$ cat src/rtl/score_display_scan.sv
// Binary score -> 3-digit BCD (sequential shift-add-3) with a multiplexed, leading-zero-blanked
// seven-segment scan. Optional post-commit blink is enabled by defining SCORE_FLASH_EN.
module score_display_scan #(
    parameter int SCAN_DIV     = 100000,
    parameter int FLASH_FRAMES = 8
) (
    input  logic        clk,
    input  logic        r_n,
    input  logic [7:0]  score,
    output logic [11:0] bcd,
    output logic        busy,
    output logic [3:0]  an,
    output logic [6:0]  seg
);
    localparam int PW = $clog2(SCAN_DIV);

    typedef enum logic [1:0] {IDLE, CONV, COMMIT} state_t;

    state_t        state, state_nx;
    logic [7:0]    score_q, last, cval;
    logic [19:0]   sh;
    logic [11:0]   adj;
    logic [2:0]    step;
    logic [PW-1:0] presc;
    logic [1:0]    idx;
    logic          tick, frame_end, flash_blank;
    logic [3:0]    nib;
    logic [6:0]    pat, seg_nx;
    logic [3:0]    an_nx;
    logic          blank;

    always_ff @(posedge clk or negedge r_n) begin
        if (!r_n) state <= IDLE;
        else      state <= state_nx;
    end

    always_comb begin
        state_nx = state;
        case (state)
            IDLE:    if (score_q != last) state_nx = CONV;
            CONV:    if (step == 3'd7)    state_nx = COMMIT;
            COMMIT:  state_nx = IDLE;
            default: state_nx = IDLE;
        endcase
    end

    assign busy = (state != IDLE);

    // Upper 12 bits of sh hold the BCD accumulator, lower 8 the binary being shifted in.
    always_comb begin
        adj = sh[19:8];
        for (int i = 0; i < 3; i++)
            if (sh[8+4*i +: 4] >= 4'd5) adj[4*i +: 4] = sh[8+4*i +: 4] + 4'd3;
    end

    always_ff @(posedge clk or negedge r_n) begin
        if (!r_n) begin
            score_q <= '0;
            last    <= '0;
            cval    <= '0;
            sh      <= '0;
            step    <= '0;
            bcd     <= '0;
        end else begin
            score_q <= score;
            case (state)
                IDLE: if (score_q != last) begin
                    sh   <= {12'h000, score_q};
                    cval <= score_q;
                    step <= '0;
                end
                CONV: begin
                    sh   <= {adj, sh[7:0]} << 1;
                    step <= step + 3'd1;
                end
                COMMIT: begin
                    bcd  <= sh[19:8];
                    last <= cval;
                end
                default: ;
            endcase
        end
    end

    assign tick      = (presc == PW'(SCAN_DIV - 1));
    assign frame_end = tick && (idx == 2'd3);

    always_ff @(posedge clk or negedge r_n) begin
        if (!r_n) begin
            presc <= '0;
            idx   <= '0;
        end else if (tick) begin
            presc <= '0;
            idx   <= idx + 2'd1;
        end else begin
            presc <= presc + PW'(1);
        end
    end

`ifdef SCORE_FLASH_EN
    logic [15:0] fcnt;

    always_ff @(posedge clk or negedge r_n) begin
        if (!r_n)                        fcnt <= '0;
        else if (state == COMMIT)        fcnt <= 16'(FLASH_FRAMES);
        else if (frame_end && fcnt != 0) fcnt <= fcnt - 16'd1;
    end

    assign flash_blank = fcnt[0];
`else
    logic unused_flash;
    assign unused_flash = frame_end;
    assign flash_blank  = 1'b0;
`endif

    always_comb begin
        case (idx)
            2'd0:    nib = bcd[3:0];
            2'd1:    nib = bcd[7:4];
            default: nib = bcd[11:8];
        endcase
    end

    always_comb begin
        case (nib)
            4'd0:    pat = 7'b1000000;
            4'd1:    pat = 7'b1111001;
            4'd2:    pat = 7'b0100100;
            4'd3:    pat = 7'b0110000;
            4'd4:    pat = 7'b0011001;
            4'd5:    pat = 7'b0010010;
            4'd6:    pat = 7'b0000010;
            4'd7:    pat = 7'b1111000;
            4'd8:    pat = 7'b0000000;
            4'd9:    pat = 7'b0010000;
            default: pat = 7'b1111111;
        endcase
    end

    assign blank  = (idx == 2'd3) ||
                    (idx == 2'd2 && bcd[11:8] == 4'd0) ||
                    (idx == 2'd1 && bcd[11:4] == 8'd0) ||
                    flash_blank;
    assign an_nx  = blank ? 4'b1111 : ~(4'b0001 << idx);
    assign seg_nx = blank ? 7'h7F : pat;

    // Registered pins so reset forces the blank pattern regardless of scan state.
    always_ff @(posedge clk or negedge r_n) begin
        if (!r_n) begin
            an  <= 4'b1111;
            seg <= 7'h7F;
        end else begin
            an  <= an_nx;
            seg <= seg_nx;
        end
    end
endmodule

$ cat config.mk
export PLATFORM = ihp-sg13g2
export DESIGN_NAME = score_display_scan
export DESIGN_NICKNAME = d
export VERILOG_FILES = /design/src/rtl/score_display_scan.sv
export SDC_FILE = /design/constraint.sdc
export NUM_CORES = 1
export LEC_CHECK = 0
export BUFFER_PORTS_ARGS = -buffer_cell sg13g2_buf_2
export CAP_MARGIN = 25
export CORE_MARGIN = 30
export CORE_UTILIZATION = 58
export DETAILED_ROUTE_END_ITERATION = 8
export HOLD_SLACK_MARGIN = 0.12
export PLACE_DENSITY = 0.84
export SYNTH_ARGS = -nofsm -noshare
export SYNTH_HDL_FRONTEND = slang
export SYNTH_SLANG_ARGS = --single-unit
$ cat constraint.sdc
create_clock -name clk -period 1.5 [get_ports clk]
set_input_delay 0.3 -clock clk [delete_from_list [all_inputs] [get_ports clk]]
set_output_delay 0.3 -clock clk [all_outputs]
set_load 0.005 [all_outputs]
$ cat ihp-sg13g2_excerpts/config.mk
# Some lines of ihp-sg13g2/config.mk
# The design's config.mk overrides what is set with ?=.
export DONT_USE_CELLS += \
sg13g2_lgcp_1 \
sg13g2_sighold \
sg13g2_slgcp_1 \
sg13g2_dfrbp_2
export CORE_MARGIN ?= 17.5
export PLACE_DENSITY ?= 0.65
export MIN_ROUTING_LAYER    ?= Metal2
export MAX_ROUTING_LAYER    ?= Metal5
$ cat ihp-sg13g2_excerpts/tech.lef
# Some lines of ihp-sg13g2/lef/sg13g2_tech.lef
LAYER Metal1
  TYPE ROUTING ;
  DIRECTION HORIZONTAL ;
  PITCH 0.42 ;
  WIDTH 0.16 ;
END Metal1
LAYER Metal2
  TYPE ROUTING ;
  DIRECTION VERTICAL ;
  PITCH 0.48 ;
  WIDTH 0.20 ;
END Metal2
LAYER Metal3
  TYPE ROUTING ;
  DIRECTION HORIZONTAL ;
  PITCH 0.42 ;
  WIDTH 0.20 ;
END Metal3
LAYER Metal4
  TYPE ROUTING ;
  DIRECTION VERTICAL ;
  PITCH 0.48 ;
  WIDTH 0.20 ;
END Metal4
LAYER Metal5
  TYPE ROUTING ;
  DIRECTION HORIZONTAL ;
  PITCH 0.42 ;
  WIDTH 0.20 ;
END Metal5
# Some lines of ihp-sg13g2/lef/sg13g2_stdcell.lef
SITE CoreSite
  CLASS CORE ;
  SIZE 0.48 BY 3.78 ;
END CoreSite
$ cat ihp-sg13g2_excerpts/setRC.tcl
# Some lines of ihp-sg13g2/setRC.tcl
# Resistance in kohm and capacitance in pF, per um of wire. Final timing uses extracted values instead.
set_layer_rc -layer Metal2 -resistance 2.53519E-03 -capacitance 1.69121E-04
set_layer_rc -layer Metal3 -resistance 1.54329E-03 -capacitance 1.82832E-04
set_layer_rc -layer Metal4 -resistance 6.31424E-04 -capacitance 1.66454E-04
set_layer_rc -layer Metal5 -resistance 6.84051E-04 -capacitance 8.57431E-05
set_wire_rc -signal -resistance 2.07259E-03 -capacitance 1.73072E-04
set_wire_rc -clock -resistance 2.48603E-03 -capacitance 1.44812E-04
$ cat ihp-sg13g2_excerpts/cells.lib
/* Parts of the Liberty data used for synthesis and timing (excerpt, values as in the source). It
   holds, for a selection of cell families, the type with the most total area after synthesis of the
   first run. It also covers part of the worst setup path after synthesis of the first run. Some of
   that path's arcs have their delay table, in full. Where several tables fit an arc's edges, the
   slowest sets its delay; tables that set no delay on this path are left out. The other tables are
   samples, cut to their first index points. Other cells, attributes and tables are omitted. */
/* ihp-sg13g2/lib/sg13g2_stdcell_typ_1p20V_25C.lib */
library (sg13g2_stdcell_typ_1p20V_25C) {
  delay_model : table_lookup;
  capacitive_load_unit (1,pf);
  leakage_power_unit : "1pW";
  time_unit : "1ns";
  voltage_unit : "1V";
  nom_temperature : 25;
  nom_voltage : 1.2;
  operating_conditions (sg13g2_stdcell_typ_1p20V_25C) {
    process : 1;
    temperature : 25;
    voltage : 1.2;
  }
  lu_table_template (TIMING_DELAY_7x7ds1) {
    variable_1 : input_net_transition;
    variable_2 : total_output_net_capacitance;
  }
  power_lut_template (passive_POWER_7x1ds1) {
    variable_1 : input_transition_time;
  }
  cell (sg13g2_dfrbpq_1) {
    area : 48.9888;
    cell_leakage_power : 510.516;
    pin (Q) {
      direction : "output";
      function : "IQ";
      max_capacitance : 0.3;
      timing () {
        related_pin : "CLK";
        timing_sense : non_unate;
        timing_type : rising_edge;
        cell_rise (TIMING_DELAY_7x7ds1) {
          index_1 ("0.0186, 0.0966, 0.174, 0.3294, 0.6408, 1.263, 2.5074");
          index_2 ("0.001, 0.0234, 0.039, 0.0648, 0.108, 0.18, 0.3");
          values ( \
            "0.156312, 0.221556, 0.264872, 0.336742, 0.456284, 0.655461, 0.98727", \
            "0.193883, 0.259702, 0.303134, 0.374646, 0.494267, 0.693571, 1.02603", \
            "0.219552, 0.28525, 0.328671, 0.400172, 0.519756, 0.718981, 1.05283", \
            "0.258003, 0.323679, 0.367198, 0.438686, 0.558207, 0.75734, 1.0894", \
            "0.313349, 0.378983, 0.422406, 0.494019, 0.613563, 0.812697, 1.14462", \
            "0.389671, 0.455303, 0.498808, 0.570266, 0.689911, 0.889149, 1.22102", \
            "0.492522, 0.55849, 0.601935, 0.673454, 0.793027, 0.992345, 1.32417" \
          );
        }
      }
    }
    pin (CLK) {
      direction : "input";
      capacitance : 0.00276968;
      internal_power () {
        rise_power (passive_POWER_7x1ds1) {
          index_1 ("0.0186, 0.0966");
          values ( \
            "0.0110468, 0.0106605" \
          );
        }
      }
    }
    pin (D) {
      direction : "input";
      capacitance : 0.00141962;
    }
    pin (RESET_B) {
      direction : "input";
      capacitance : 0.00508666;
    }
    ff (IQ,IQN) {
      clear : "RESET_B'";
      clocked_on : "CLK";
      next_state : "D";
    }
  }
  cell (sg13g2_mux2_1) {
    area : 18.144;
    cell_leakage_power : 246.339;
    pin (X) {
      direction : "output";
      function : "(!S*A0)+(S*A1)";
      max_capacitance : 0.3;
      timing () {
        related_pin : "S";
        timing_sense : negative_unate;
        timing_type : combinational;
        when : "(A0 * !A1)";
        cell_rise (TIMING_DELAY_7x7ds1) {
          index_1 ("0.0186, 0.0966, 0.174, 0.3294, 0.6408, 1.263, 2.5074");
          index_2 ("0.001, 0.0234, 0.039, 0.0648, 0.108, 0.18, 0.3");
          values ( \
            "0.115562, 0.184804, 0.228487, 0.300162, 0.420002, 0.619189, 0.950864", \
            "0.148863, 0.218209, 0.261906, 0.333675, 0.453421, 0.652689, 0.984593", \
            "0.169573, 0.238893, 0.282511, 0.354227, 0.473924, 0.673092, 1.00505", \
            "0.198968, 0.268352, 0.312032, 0.383808, 0.503451, 0.702602, 1.03451", \
            "0.239616, 0.309238, 0.352924, 0.424786, 0.544443, 0.743686, 1.07545", \
            "0.291374, 0.361519, 0.405289, 0.477068, 0.596893, 0.796155, 1.12786", \
            "0.354329, 0.426147, 0.46997, 0.541779, 0.661602, 0.861093, 1.19323" \
          );
        }
      }
    }
    pin (A0) {
      direction : "input";
      capacitance : 0.00278055;
    }
    pin (A1) {
      direction : "input";
      capacitance : 0.00288461;
    }
    pin (S) {
      direction : "input";
      capacitance : 0.00505031;
    }
  }
  cell (sg13g2_o21ai_1) {
    area : 9.072;
    cell_leakage_power : 126.64;
    pin (Y) {
      direction : "output";
      function : "!((A1+A2)*B1)";
      max_capacitance : 0.3;
    }
    pin (A1) {
      direction : "input";
      capacitance : 0.00337155;
    }
    pin (A2) {
      direction : "input";
      capacitance : 0.0033406;
    }
    pin (B1) {
      direction : "input";
      capacitance : 0.00320963;
    }
  }
  cell (sg13g2_xnor2_1) {
    area : 14.5152;
    cell_leakage_power : 194.767;
    pin (Y) {
      direction : "output";
      function : "!(A^B)";
      max_capacitance : 0.3;
      timing () {
        related_pin : "A";
        timing_sense : positive_unate;
        timing_type : combinational;
        when : "B";
        cell_rise (TIMING_DELAY_7x7ds1) {
          index_1 ("0.0186, 0.0966, 0.174, 0.3294, 0.6408, 1.263, 2.5074");
          index_2 ("0.001, 0.0234, 0.039, 0.0648, 0.108, 0.18, 0.3");
          values ( \
            "0.0729248, 0.140903, 0.184162, 0.255574, 0.375121, 0.574498, 0.906366", \
            "0.10391, 0.172873, 0.216345, 0.287862, 0.407449, 0.606753, 0.939012", \
            "0.125105, 0.195179, 0.238819, 0.31038, 0.43007, 0.62939, 0.961544", \
            "0.155739, 0.228027, 0.271689, 0.343391, 0.463161, 0.66248, 0.994477", \
            "0.198068, 0.277419, 0.320882, 0.392566, 0.512153, 0.711541, 1.04369", \
            "0.25358, 0.345386, 0.390384, 0.462101, 0.581458, 0.78095, 1.11214", \
            "0.325783, 0.438232, 0.486742, 0.560578, 0.68154, 0.882217, 1.21422" \
          );
        }
      }
    }
    pin (A) {
      direction : "input";
      capacitance : 0.00562179;
    }
    pin (B) {
      direction : "input";
      capacitance : 0.00508831;
    }
  }
}
### Yosys cells after proc, flatten, opt, wreduce, memory -nomap -nowiden

Memory sizes are Yosys's and may differ from the RTL's.
Cells that the tools add are included.

* add/subtract/negate cells: 6
* multipliers: 0
* divide/modulo/power cells: 0
* magnitude comparators: 3
* equal/unequal tests: 10
* shift operators: 1
* muxes and demuxes: 14
* bitwise gates (word level): 1
* reductions and logical operators: 13

Operators by type and width (number)
* $pmux 20 s2: 1
* $mux 20: 1
* $add 17x1->17 const B: 1
* $eq 17x17->1 const B: 1
* $mux 17: 1
* $ge 4x3->1 const B: 3
* $mux 4: 3
* $add 4x2->4 const B: 2
* $logic_not 8->1: 1
* $ne 8x8->1: 1
* $pmux 4 s2: 1
* $mux 7: 1
* $eq 2x2->1 const B: 3
* $mux 3: 2
* $pmux 3 s2: 1
* $reduce_and 2->1: 3
* $eq 2x1->1 const B: 2
* $logic_not 2->1: 2
* $logic_not 4->1: 1
* $mux 2: 2
* $ne 2x2->1 const B: 2
* $not 4->4: 1
* $pmux 2 s2: 1
* $reduce_bool 2->1: 2
* other kinds (7): 9

* register bits: 91
* latch bits: 0
* memory bits (writable): 0
* memory bits (read-only): 112
* input bits: 10
* output and inout bits: 24
* memories kept: 1

Memory list
* (name not given): depth 16, width 7, rd ports 1, clocked after memory_dff 0, write ports 0, line 125 `case (nib)`

### Longest topological paths before layout

Gate-level depths: netlist of the first run.

* depth in word-level cells: 5
* depth in mapped cells: 7
* gate-level depth less buffers: 5

### Least setup slack after synthesis of the first run

OpenSTA, ideal clock, no wires.

* path kind: reg-to-reg
* from: register score_q[3]
* to: register sh[4]
* data arrival time: 1.032 ns
* path slack: 0.350 ns
* cell stages (with the launch flop): 7
* path buffers: 1
* clock period less this slack: 1.150 ns
* cell sequence: dfrbpq_1 -> xnor2_1 -> nand4_1 -> nor3_2 -> nor2_2 -> buf_8 -> mux2_1

* longest elaborated chain between the ends: 3

RTL lines
* start, declared: line 20 `logic [7:0] score_q, last, cval;`
* start signal, assigned: line 65 `score_q <= score;`
* $ne 8x8->1: line 67 `IDLE: if (score_q != last) begin`
* $ne 2x2->1 (no source line)
* $reduce_and 2->1 (no source line)
* end signal, assigned: line 68 `sh <= {12'h000, score_q};`
* end signal, assigned: line 73 `sh <= {adj, sh[7:0]} << 1;`
* end, declared: line 21 `logic [19:0] sh;`

No other way between the ends.
A chain may end at the register's enable or synchronous reset.

### Worst setup path after layout of the first run

* from: register presc[0]
* to: register presc[16]

* longest elaborated chain between the ends: 2

RTL lines
* start, declared: line 24 `logic [PW-1:0] presc;`
* start signal, assigned: line 96 `presc <= presc + PW'(1);`
* $add 17x1->17 or $eq 17x17->1 (tied branches): line 96, 85
* $mux 17 *: line 92 `end else if (tick) begin`

Mark *: on every way between the ends. The rest lies on a longest branch, timed or not.

### The excerpt's cells in the synthesized netlist of the first run

Cells by type
* dfrbpq_1: number 90, area 4409.0 um2
* mux2_1: number 42, area 762.0 um2
* xnor2_1: number 24, area 348.4 um2
* o21ai_1: number 35, area 317.5 um2
* other types (29): number 171, area 1538.5 um2
* total: number 362, area 7375.4 um2

### Cell delays on the worst setup path before layout of the first run

OpenSTA, ideal clock, no wires.

* path kind: reg-to-reg
* launch clock arrival: 0.0000 ns

Arc by arc
* dfrbpq_1: pins CLK->Q, edges rise->rise, input slew 0.0000 ns, load capacitance 0.0113 pF, arc delay 0.1772 ns, arrival at the output 0.1772 ns
* xnor2_1: pins A->Y, edges rise->rise, input slew 0.0566 ns, load capacitance 0.0031 pF, arc delay 0.0946 ns, arrival at the output 0.2718 ns
* nand4_1: pins C->Y, edges rise->fall, input slew 0.0603 ns, load capacitance 0.0090 pF, arc delay 0.1575 ns, arrival at the output 0.4293 ns
* nor3_2: pins B->Y, edges fall->rise, input slew 0.1384 ns, load capacitance 0.0318 pF, arc delay 0.2418 ns, arrival at the output 0.6711 ns
* nor2_2: pins B->Y, edges rise->fall, input slew 0.2384 ns, load capacitance 0.0234 pF, arc delay 0.1284 ns, arrival at the output 0.7995 ns
* buf_8: pins A->X, edges fall->fall, input slew 0.0898 ns, load capacitance 0.0381 pF, arc delay 0.1102 ns, arrival at the output 0.9098 ns
* mux2_1: pins S->X, edges fall->rise, input slew 0.0319 ns, load capacitance 0.0014 pF, arc delay 0.1225 ns, arrival at the output 1.0323 ns

* data arrival time: 1.0323 ns
* required time: 1.3822 ns
* path slack: 0.3499 ns

==> results.py, run 1 <==
metrics = {
    "logic_synthesis": {
        "ys_seq_elements": 90,
        "synth_common_cells": "dfrbpq_1, mux2_1, o21ai_1, inv_1, xnor2_1",
        "synth.area.top_cells": "dfrbpq_1, mux2_1, xnor2_1",
        "syn_inst": 362,
        "yosysMostFrequentCell": "dfrbpq_1",
        "seq_area_frac_synth_pct": 59.8,
        "synth_ff_type": "dfrbpq_1",
        "ys_types": 33,
        "syn_area_um2": 7380,
        "ys_warn_count": 1,
        "synth_nets": 372,
        "syn_avg_cell_area_um2": 20.4,
        "synth_top_area_share_pct": 59.8,
        "synth_top_cell_by_area": "dfrbpq_1",
    },
    "cts": {
        "cts_tree": "done",
        "htree_levels": 4,
        "numCtsBuffers": 17,
        "worstSkewPairLatency_ps": 330,
        "cts_resized": 0,
        "cts_sinks": 90,
        "clk_path_buf_depth": 2,
        "clk_pin_slew_worst_paths_ps": 30,
        "clock-root-buffer": "buf_4",
    },
    "cells_and_area": {
        "area_growth_pct": 12.8,
        "fin_util_pct": 67.6,
        "layout.nets": 448,
        "drive_gt1_share_pct": 14.5,
        "design_area_um2": 8320,
        "n_antenna_cell": 0,
    },
    "setup_path": {
        "worstPathMaxFanout": 5,
        "cp_cell_sequence": "nand4_1 > or4_1 > nor3_2 > nand2_1 > mux2_1",
        "cp_data_arrival_time_ps": 1470,
        "crit_buf_inv": 0,
        "end_kind": "flop",
        "startpoint_type": "flop",
        "crit_type": "reg -> reg",
        "max_stage_delay_ps": 330,
        "timing.rr.end": "presc[16]",
        "required_ps": 1720,
        "critPathTopFamily": "simple AND/OR/NAND/NOR gates",
        "ff2ff_setup_slack_ps": 250,
        "worstReg2RegStart": "presc[0]",
        "ff2ff_path_depth": 5,
        "slowest_stage": "or4_1",
    },
    "global_routing": {
        "grt_overflow": 0,
        "grt_start_max_net_pins": 17,
        "antenna_found_initial": 0,
        "grt.total_usage_pct": 5.27,
        "grt_pass1_wl_mm": 17.9,
        "grt_pass1_vias": 2868,
    },
    "floorplan": {
        "initial_core_util_pct": 59.9,
        "num_io_pins": 34,
        "core_um2": 12300,
        "chipWidth_um": 173,
        "fp.dieH_um": 173,
        "rows": 29,
        "dieArea_um2": 29800,
        "taps": 0,
    },
    "timing": {
        "fin_crit_sh_pct": 83.4,
        "worst_slew_pin_slew_ps": 311,
        "fin_tns_setup_ps": 0,
        "hold_violations": 0,
        "clock_skew_ps": 6.34,
        "max_freq_mhz": 800,
        "rsz0062_at_grt": "no",
        "drv_fanout": 1,
        "finalSetupViolations": 0,
        "period_needed_ps": 1250,
        "slew_headroom_pct": 87.6,
        "slew_viol_final": 0,
    },
    "power": {
        "p_per_area_nw_per_um2": 913,
        "max-vdd-ir-drop_mv": 9.16,
        "p_leak_nw": 307,
    },
    "route": {
        "wl_mm": 10.9,
        "wire_per_inst_um": 24.7,
        "drc_errors": 0,
        "drt-vias-per-instance": 6.23,
        "drt_pass1_iterations": 4,
        "drtIter0Drc": 189,
        "ant_nets": 0,
        "num_vias": 2753,
    },
    "hold_path": {
        "min_path_type": "in -> async",
    },
    "place": {
        "gp_congestion": 0.495,
        "place_area_um2": 7760,
        "dp_hpwl_mm": 8.21,
        "numPortBuffers": 32,
    },
    "job": {
        "cap_violations": 0,
    },
    "outcome": {
        "violations": "max-fanout violations",
        "status": "complete, but fails checks",
    },
}
==> logic make-up after synthesis <==
group | count (synthesis) | share of synthesized area [%]
muxes | 47 | 11.7
DFF | 90 | 59.8
xor gates and xnor gates | 27 | 5.31
other | 1 | 0.0984
and+or+nand+nor | 97 | 11.6
AOI/OAI and AO/OA | 58 | 7.65
buffers and inverters | 42 | 3.89
==> flip-flops by register name, indices dropped and copies added, names as in the netlist <==
| name | cells |
|---|---|
| last | 8 |
| sh | 20 |
| bcd | 12 |
| cval | 8 |
| state | 2 |
| step | 3 |
| seg | 7 |
| an | 3 |
| score_q | 8 |
| idx | 2 |
| presc | 17 |
==> layout by cell type (no fill, tap or decap), drive strengths merged <==
| cell | n |
|---|---|
| dfrbpq | 90 |
| buf | 79 |
| mux2 | 47 |
| inv | 35 |
| o21ai | 35 |
| xnor2 | 24 |
| nor2 | 24 |
| nand2 | 18 |
| a21oi | 13 |
| nor3 | 13 |
| and2 | 10 |
| nand3 | 9 |
| dlygate4sd3 | 8 |
| a21o | 6 |
| nand2b | 5 |
| nand4 | 5 |
| nor4 | 4 |
| nor2b | 4 |
| a22oi | 3 |
| xor2 | 3 |
| or2 | 2 |
| a221oi | 1 |
| or4 | 1 |
| and4 | 1 |
| and3 | 1 |
| tiehi | 1 |
==> final cells by class <==
class                      count  area [µm²]
sequential                    90        4410
timing repair buffer          70         648
tie                            1        7.26
fill                         541        3990
clock buffer                  17         392
clock inverter                 6        32.7
inverter                      29         158
multi-input combinational    229        2670
==> where the power goes <==
group	switching [mW]	internal (mW)
registers	0.365	4.23
clock network	0.574	0.815
logic	0.737	0.874
total	1.68	5.92
==> layer usage <==
layer / global-route usage (%) / wire length, µm
Metal2: 13.2 / 5920
Metal3: 8.37 / 4760
Metal4: 0 / 223
Metal5: 0 / 0
==> repair_timing <==
item,CTS,global route
hold endpoints to repair,8,0
setup buffers,0,0
hold buffers,8,0
==> worst max-delay path by stage <==
| stage | depth (start not counted) | to | from | slack, ps |
|---|---|---|---|---|
| after floorplan | 6 | sh[4] | score_q[3] | 350 |
| final | 5 | presc[16] | presc[0] | 250 |
| after CTS | 5 | presc[16] | presc[0] | 240 |
| after global routing | 5 | presc[16] | presc[0] | 150 |
| after detailed placement | 5 | presc[16] | presc[0] | 260 |
| after global placement | 5 | presc[16] | presc[0] | 320 |
==> stage by stage <==
step / hold WS (ps) / setup WS (ps) / std cells / total power, mW
2_1_floorplan: 260 / 350 / 362 / 5.68
3_3_place_gp: 273 / 317 / 411 / 6.13
3_5_place_dp: 282 / 264 / 411 / 6.22
4_1_cts: 177 / 241 / 442 / 7.64
5_1_grt: 165 / 146 / 442 / 7.94
6_report: 181 / 250 / 442 / 7.59
==> worst register-to-register path, stage delays in order (launching register included) <==
cell and delay, ps:
dfrbpq_1 230, nand4_1 230, or4_1 330, nor3_2 120, nand2_1 90, mux2_1 140
(Power assumes the default switching activity.)
==> run 2: changes to the inputs <==
==> constraint.sdc (replaced) <==
create_clock -name clk -period 1.2 [get_ports clk]
set_input_delay 0.24 -clock clk [delete_from_list [all_inputs] [get_ports clk]]
set_output_delay 0.24 -clock clk [all_outputs]
set_load 0.005 [all_outputs]
==> run 2 against run 1 <==
The flow still finishes with violations (max-fanout violations). Power up 27%. Clock skew down 1.1 ps. Utilization is 1.8 points higher. Combinational power up 33%. Non-clock buffer count is 18 higher. Die area stayed put. Maximum frequency up 8.9%. Flip-flop and latch count unchanged. Final cell count grew 4.1%. First-iteration DRC count decreased by 23%.
==> results.py, run 2 (synthesis gave the netlist of run 1 again) <==
metrics = {
    "outcome": {
        "status": "complete, but fails checks",
        "violations": "max-fanout violations",
    },
    "place": {
        "place_area_um2": 7940,
        "gp_congestion": 0.499,
        "numPortBuffers": 32,
        "dp_hpwl_mm": 8.27,
    },
    "cts": {
        "cts_tree": "done",
        "cts_sinks": 90,
        "clock-root-buffer": "buf_4",
        "clk_pin_slew_worst_paths_ps": 30,
        "numCtsBuffers": 17,
        "htree_levels": 4,
        "clk_path_buf_depth": 2,
        "worstSkewPairLatency_ps": 340,
    },
    "setup_path": {
        "worstPathMaxFanout": 8,
        "cp_data_arrival_time_ps": 1370,
        "ff2ff_setup_slack_ps": 50,
        "ff2ff_path_depth": 5,
        "startpoint": "last[4]",
        "required_ps": 1420,
        "crit_end": "cval[3]",
        "timing.rr.end": "cval[3]",
        "end_kind": "flop",
        "crit_type": "reg -> reg",
        "worstReg2RegStart": "last[4]",
        "startpoint_type": "flop",
    },
    "route": {
        "wl_mm": 11.1,
        "drt_pass1_iterations": 4,
        "drc_errors": 0,
        "metal2_length_mm": 6.00,
        "drtIter0Drc": 145,
        "dr_wl_metal4_um": 312,
        "ant_nets": 0,
        "drt-vias-per-instance": 6.11,
        "metal3WireLength_mm": 4.79,
        "wire_per_inst_um": 24.1,
        "num_vias": 2810,
    },
    "timing": {
        "period_needed_ps": 1150,
        "worst_slew_pin_slew_ps": 260,
        "finalSetupViolations": 0,
        "fin_crit_sh_pct": 95.7,
        "drv_fanout": 1,
        "hold_violations": 0,
        "clock_skew_ps": 5.21,
        "max_freq_mhz": 871,
        "slew_headroom_pct": 89.6,
        "slew_viol_final": 0,
    },
    "floorplan": {
        "fp.dieH_um": 173,
        "rows": 29,
        "core_um2": 12300,
        "initial_core_util_pct": 59.9,
        "num_io_pins": 34,
        "chipWidth_um": 173,
        "dieArea_um2": 29800,
        "taps": 0,
    },
    "cells_and_area": {
        "largest-register": "sh",
        "layout.nets": 466,
        "n_antenna_cell": 0,
        "layout_common_cells": "dfrbpq_1, mux2_1, buf_2, inv_1, o21ai_1",
        "multi_input_area_um2": 2680,
        "area_growth_pct": 15.9,
        "largest_reg_flops": 20,
        "drive_gt1_share_pct": 17.2,
        "reg_top3": "sh: 20 flops, presc: 17 flops, bcd: 12 flops",
        "final_common_cell": "dfrbpq_1",
        "design_area_um2": 8550,
        "fill_cells": 522,
        "regArea_um2": 4420,
    },
    "power": {
        "switching_share_pct": 22.2,
        "pwr-share-clk_pct": 18.0,
        "p_per_area_nw_per_um2": 1130,
        "p_leak_nw": 299,
        "p_total_mw": 9.62,
        "net-switching-power_mw": 2.13,
        "max-vdd-ir-drop_mv": 11.8,
        "p_seq_share_pct": 59.7,
        "cell_internal_pwr_mw": 7.49,
        "combPwrFrac_pct": 22.2,
    },
    "global_routing": {
        "grt.total_usage_pct": 5.22,
        "grt_pass1_vias": 2844,
        "grt_start_max_net_pins": 17,
        "antenna_found_initial": 0,
        "grt_overflow": 0,
        "grt_pass1_wl_mm": 17.5,
    },
    "hold_path": {
        "min_path_type": "in -> async",
    },
    "job": {
        "cap_violations": 0,
    },
}
==> run 2: cell type report <==
class	count	area share, %
Timing Repair Buffer	88	10.0
Inverter	29	1.85
Multi-Input combinational cell	229	31.4
Sequential cell	90	51.7
Clock buffer	17	4.59
Tie cell	1	0.0849
Clock inverter	6	0.382
==> run 2: what timing repair did <==
| action | 4_1_cts | 5_1_grt |
|---|---|---|
| setup buffers | 0 | 3 |
| hold buffers | 8 | 0 |
| endpoints found under the hold margin | 8 | 0 |
| setup endpoints to repair | 0 | 24 |
| resized for setup | 0 | 9 |
==> run 2: stage by stage <==
| step | setup WS, ps | setup TNS [ps] | instances | utilization, % | hold slack, ps |
|---|---|---|---|---|---|
| 3_5_place_dp | 37.3 | 0 | 426 | 64.5 | 278 |
| 2_1_floorplan | 49.9 | 0 | 362 | - | 260 |
| 6_report | 51.8 | 0 | 460 | 69.4 | 165 |
| 3_3_place_gp | 60.0 | 0 | 426 | 64.5 | 271 |
| 4_1_cts | 14.3 | 0 | 457 | 69.0 | 161 |
| 5_1_grt | -35.5 | -139 | 460 | 69.4 | 163 |
==> run 2: metal layers <==
layer | share of wire [%] | track usage [%] | up-vias
Metal5 | 0 | 0 | -
Metal4 | 2.8 | 0.123 | 0
Metal3 | 43 | 8.22 | 64
Metal2 | 54 | 13.1 | 1252
Metal1 | - | - | 1494
==> run 2: power groups by stage <==
stage | combinational (mW) | clock, mW | sequential, mW
after floorplan | 1.47 | 0 | 5.63
after global placement | 2.02 | 0 | 5.75
after detailed placement | 2.10 | 0 | 5.77
after CTS | 2.13 | 1.77 | 5.74
after global routing | 2.37 | 1.88 | 5.82
final | 2.14 | 1.74 | 5.75
==> run 2: how the worst min path moves through the flow <==
stage,from,to,slack [ps]
floorplan,presc[4],presc[4],260
global placement,cval[0],cval[0],270
detailed placement,presc[4],presc[4],280
CTS,r_n,an[1],160
global route,r_n,an[1],160
finish,r_n,an[1],160
==> run 2: critical path: stages (launching register included) <==
cell	delay, ps
dfrbpq_1	200
xnor2_1	100
nand4_1	200
o21ai_1	180
buf_4	170
mux2_2	190
==> run 3: changes to the inputs <==
--- a/config.mk
+++ b/config.mk
@@ -8,10 +8,10 @@
 export BUFFER_PORTS_ARGS = -buffer_cell sg13g2_buf_2
 export CAP_MARGIN = 25
 export CORE_MARGIN = 30
-export CORE_UTILIZATION = 58
+export CORE_UTILIZATION = 63
 export DETAILED_ROUTE_END_ITERATION = 8
 export HOLD_SLACK_MARGIN = 0.12
-export PLACE_DENSITY = 0.84
+export PLACE_DENSITY = 0.9
 export SYNTH_ARGS = -nofsm -noshare
 export SYNTH_HDL_FRONTEND = slang
 export SYNTH_SLANG_ARGS = --single-unit
==> constraint.sdc (replaced) <==
create_clock -name clk -period 1.37 [get_ports clk]
set_input_delay 0.137 -clock clk [delete_from_list [all_inputs] [get_ports clk]]
set_output_delay 0.137 -clock clk [all_outputs]
set_load 0.005 [all_outputs]
==> run 3 against run 2 <==
The flow still finishes with violations (max-fanout violations). Worst setup slack improved by 12 ps. Maximum frequency shrank 12%. Via count is 2.1% higher. Clock-buffer cell count did not move. Non-clock buffer count is 9 lower. Critical path type unchanged.
==> results.py, run 3 (synthesis gave the netlist of run 1 again) <==
metrics = {
    "outcome": {
        "status": "complete, but fails checks",
        "violations": "max-fanout violations",
    },
    "timing": {
        "drv_fanout": 1,
        "clock_skew_ps": 4.50,
        "hold_violations": 0,
        "fin_crit_sh_pct": 95.4,
        "slew_headroom_pct": 83.3,
        "worst_slew_pin_slew_ps": 419,
        "max_freq_mhz": 765,
        "fin_tns_setup_ps": 0,
        "finalSetupViolations": 0,
        "period_needed_ps": 1310,
        "rsz0062_at_grt": "no",
        "slew_viol_final": 0,
    },
    "cells_and_area": {
        "layout_common_cells": "dfrbpq_1, mux2_1, inv_1, o21ai_1, buf_2",
        "n_antenna_cell": 0,
        "largest_reg_flops": 20,
        "multi_input_area_um2": 2670,
        "layout.nets": 457,
        "fill_cells": 475,
        "reg_top3": "sh: 20 flops, presc: 17 flops, bcd: 12 flops",
        "instances_no_fill": 451,
        "largest-register": "sh",
        "design_area_um2": 8430,
        "area_growth_pct": 14.3,
        "drive_gt1_share_pct": 14.4,
        "final_common_cell": "dfrbpq_1",
        "regArea_um2": 4410,
    },
    "global_routing": {
        "grt_overflow": 0,
        "busiest_layer": "Metal2",
        "gr-usage-metal3_pct": 8.43,
        "global_route.usage.metal4_pct": 0.142,
        "grt_pass1_wl_mm": 18.4,
        "grt.total_usage_pct": 5.67,
        "grt_start_max_net_pins": 17,
        "grt_pass1_vias": 2969,
        "grtUsagemetal2_pct": 14.9,
        "antenna_found_initial": 0,
    },
    "setup_path": {
        "cp_data_arrival_time_ps": 1530,
        "startpoint_type": "flop",
        "worstReg2RegStart": "score_q[5]",
        "timing.rr.end": "sh[19]",
        "crit_type": "reg -> reg",
        "end_kind": "flop",
        "worstPathMaxFanout": 8,
        "required_ps": 1600,
        "ff2ff_setup_slack_ps": 60,
        "ff2ff_path_depth": 6,
    },
    "cts": {
        "clk_pin_slew_worst_paths_ps": 40,
        "cts_sinks": 90,
        "numCtsBuffers": 17,
        "cts_tree": "done",
        "worstSkewPairLatency_ps": 340,
        "cts_setup_buffers": 0,
        "htree_levels": 4,
        "clock-root-buffer": "buf_4",
        "clk_path_buf_depth": 2,
        "cts_resized": 0,
    },
    "place": {
        "gp_congestion": 0.503,
        "dp_cells": 419,
        "dp_hpwl_mm": 8.53,
        "place_area_um2": 7860,
        "numPortBuffers": 32,
    },
    "route": {
        "drtIter0Drc": 183,
        "wl_mm": 11.5,
        "ant_nets": 0,
        "drt-vias-per-instance": 6.36,
        "drc_errors": 0,
        "drt_pass1_iterations": 4,
        "num_vias": 2868,
        "wire_per_inst_um": 25.4,
    },
    "power": {
        "p_per_area_nw_per_um2": 996,
        "pwr-share-clk_pct": 18.3,
        "p_total_mw": 8.40,
        "combPwrFrac_pct": 21.7,
        "p_leak_nw": 245,
        "switching_share_pct": 22.5,
        "net-switching-power_mw": 1.89,
        "cell_internal_pwr_mw": 6.51,
        "p_seq_share_pct": 60.0,
        "max-vdd-ir-drop_mv": 10.0,
    },
    "floorplan": {
        "dieArea_um2": 28300,
        "core_um2": 11400,
        "rows": 28,
        "num_io_pins": 34,
        "fp.dieH_um": 168,
        "chipWidth_um": 168,
        "taps": 0,
        "initial_core_util_pct": 64.8,
    },
    "hold_path": {
        "whs_endpoint": "score_q[0]",
        "min_delay_path_depth": 2,
        "min-delay-start": "score[0]",
        "min_path_type": "in -> reg",
    },
    "job": {
        "cap_violations": 0,
    },
}
run 3: cell types whose count changed in the layout (fill, tap and decap cells not counted), moves of 2 or more:
cell	previous run	this run
buf_1	34	32
buf_2	40	35
dfrbpq_1	85	90
buf_4	4	2
dfrbpq_2	5	0
run 3: worst max path at each step:
stage	endpoint	from
2_1_floorplan	sh[4]	score_q[3]
5_1_grt	sh[13]	score_q[4]
3_5_place_dp	presc[16]	presc[0]
6_report	sh[19]	score_q[5]
3_3_place_gp	sh[13]	score_q[3]
4_1_cts	sh[19]	score_q[5]
run 3: through the flow:
stage          hold slack (ps)  util, %  setup slack [ps]
2_1_floorplan              169        -               220
3_5_place_dp               228     69.1               140
3_3_place_gp               229     69.1               178
4_1_cts                    243     74.1              96.0
5_1_grt                    230     74.1              7.82
6_report                   254     74.1              63.5
run 3: what timing repair did:
| item | CTS | global route |
|---|---|---|
| hold buffers | 9 | 0 |
| endpoints found under the hold margin | 9 | 0 |
| endpoints found under the setup margin | 0 | 0 |
run 3: critical path: stages, from the launching register on:
cell      delay, ps
dfrbpq_1        230
xnor2_1         120
nand4_1         180
nor3_2          190
buf_1           220
or2_2           160
a21o_1          110
run 3: final cells by class:
| type | count | share of cell area [%] |
|---|---|---|
| Sequential cell | 90 | 52.3 |
| Inverter | 29 | 1.87 |
| Tie cell | 1 | 0.0861 |
| Clock buffer | 17 | 4.65 |
| Multi-Input combinational cell | 229 | 31.7 |
| Clock inverter | 6 | 0.387 |
| Timing Repair Buffer | 79 | 9.00 |
run 3: power by group through the flow:
| stage | Combinational, mW | Sequential (mW) | Clock (mW) |
|---|---|---|---|
| floorplan | 1.29 | 4.93 | 0 |
| global placement | 1.72 | 5.03 | 0 |
| detailed placement | 1.79 | 5.07 | 0 |
| CTS | 1.83 | 5.03 | 1.56 |
| global route | 2.02 | 5.10 | 1.65 |
| finish | 1.82 | 5.04 | 1.54 |
run 3: layer usage:
metal / vias to the layer above / wire, µm
Metal1: 1481 / -
Metal2: 1324 / 6470
Metal3: 61 / 4720
Metal4: 2 / 264
Metal5: - / 2
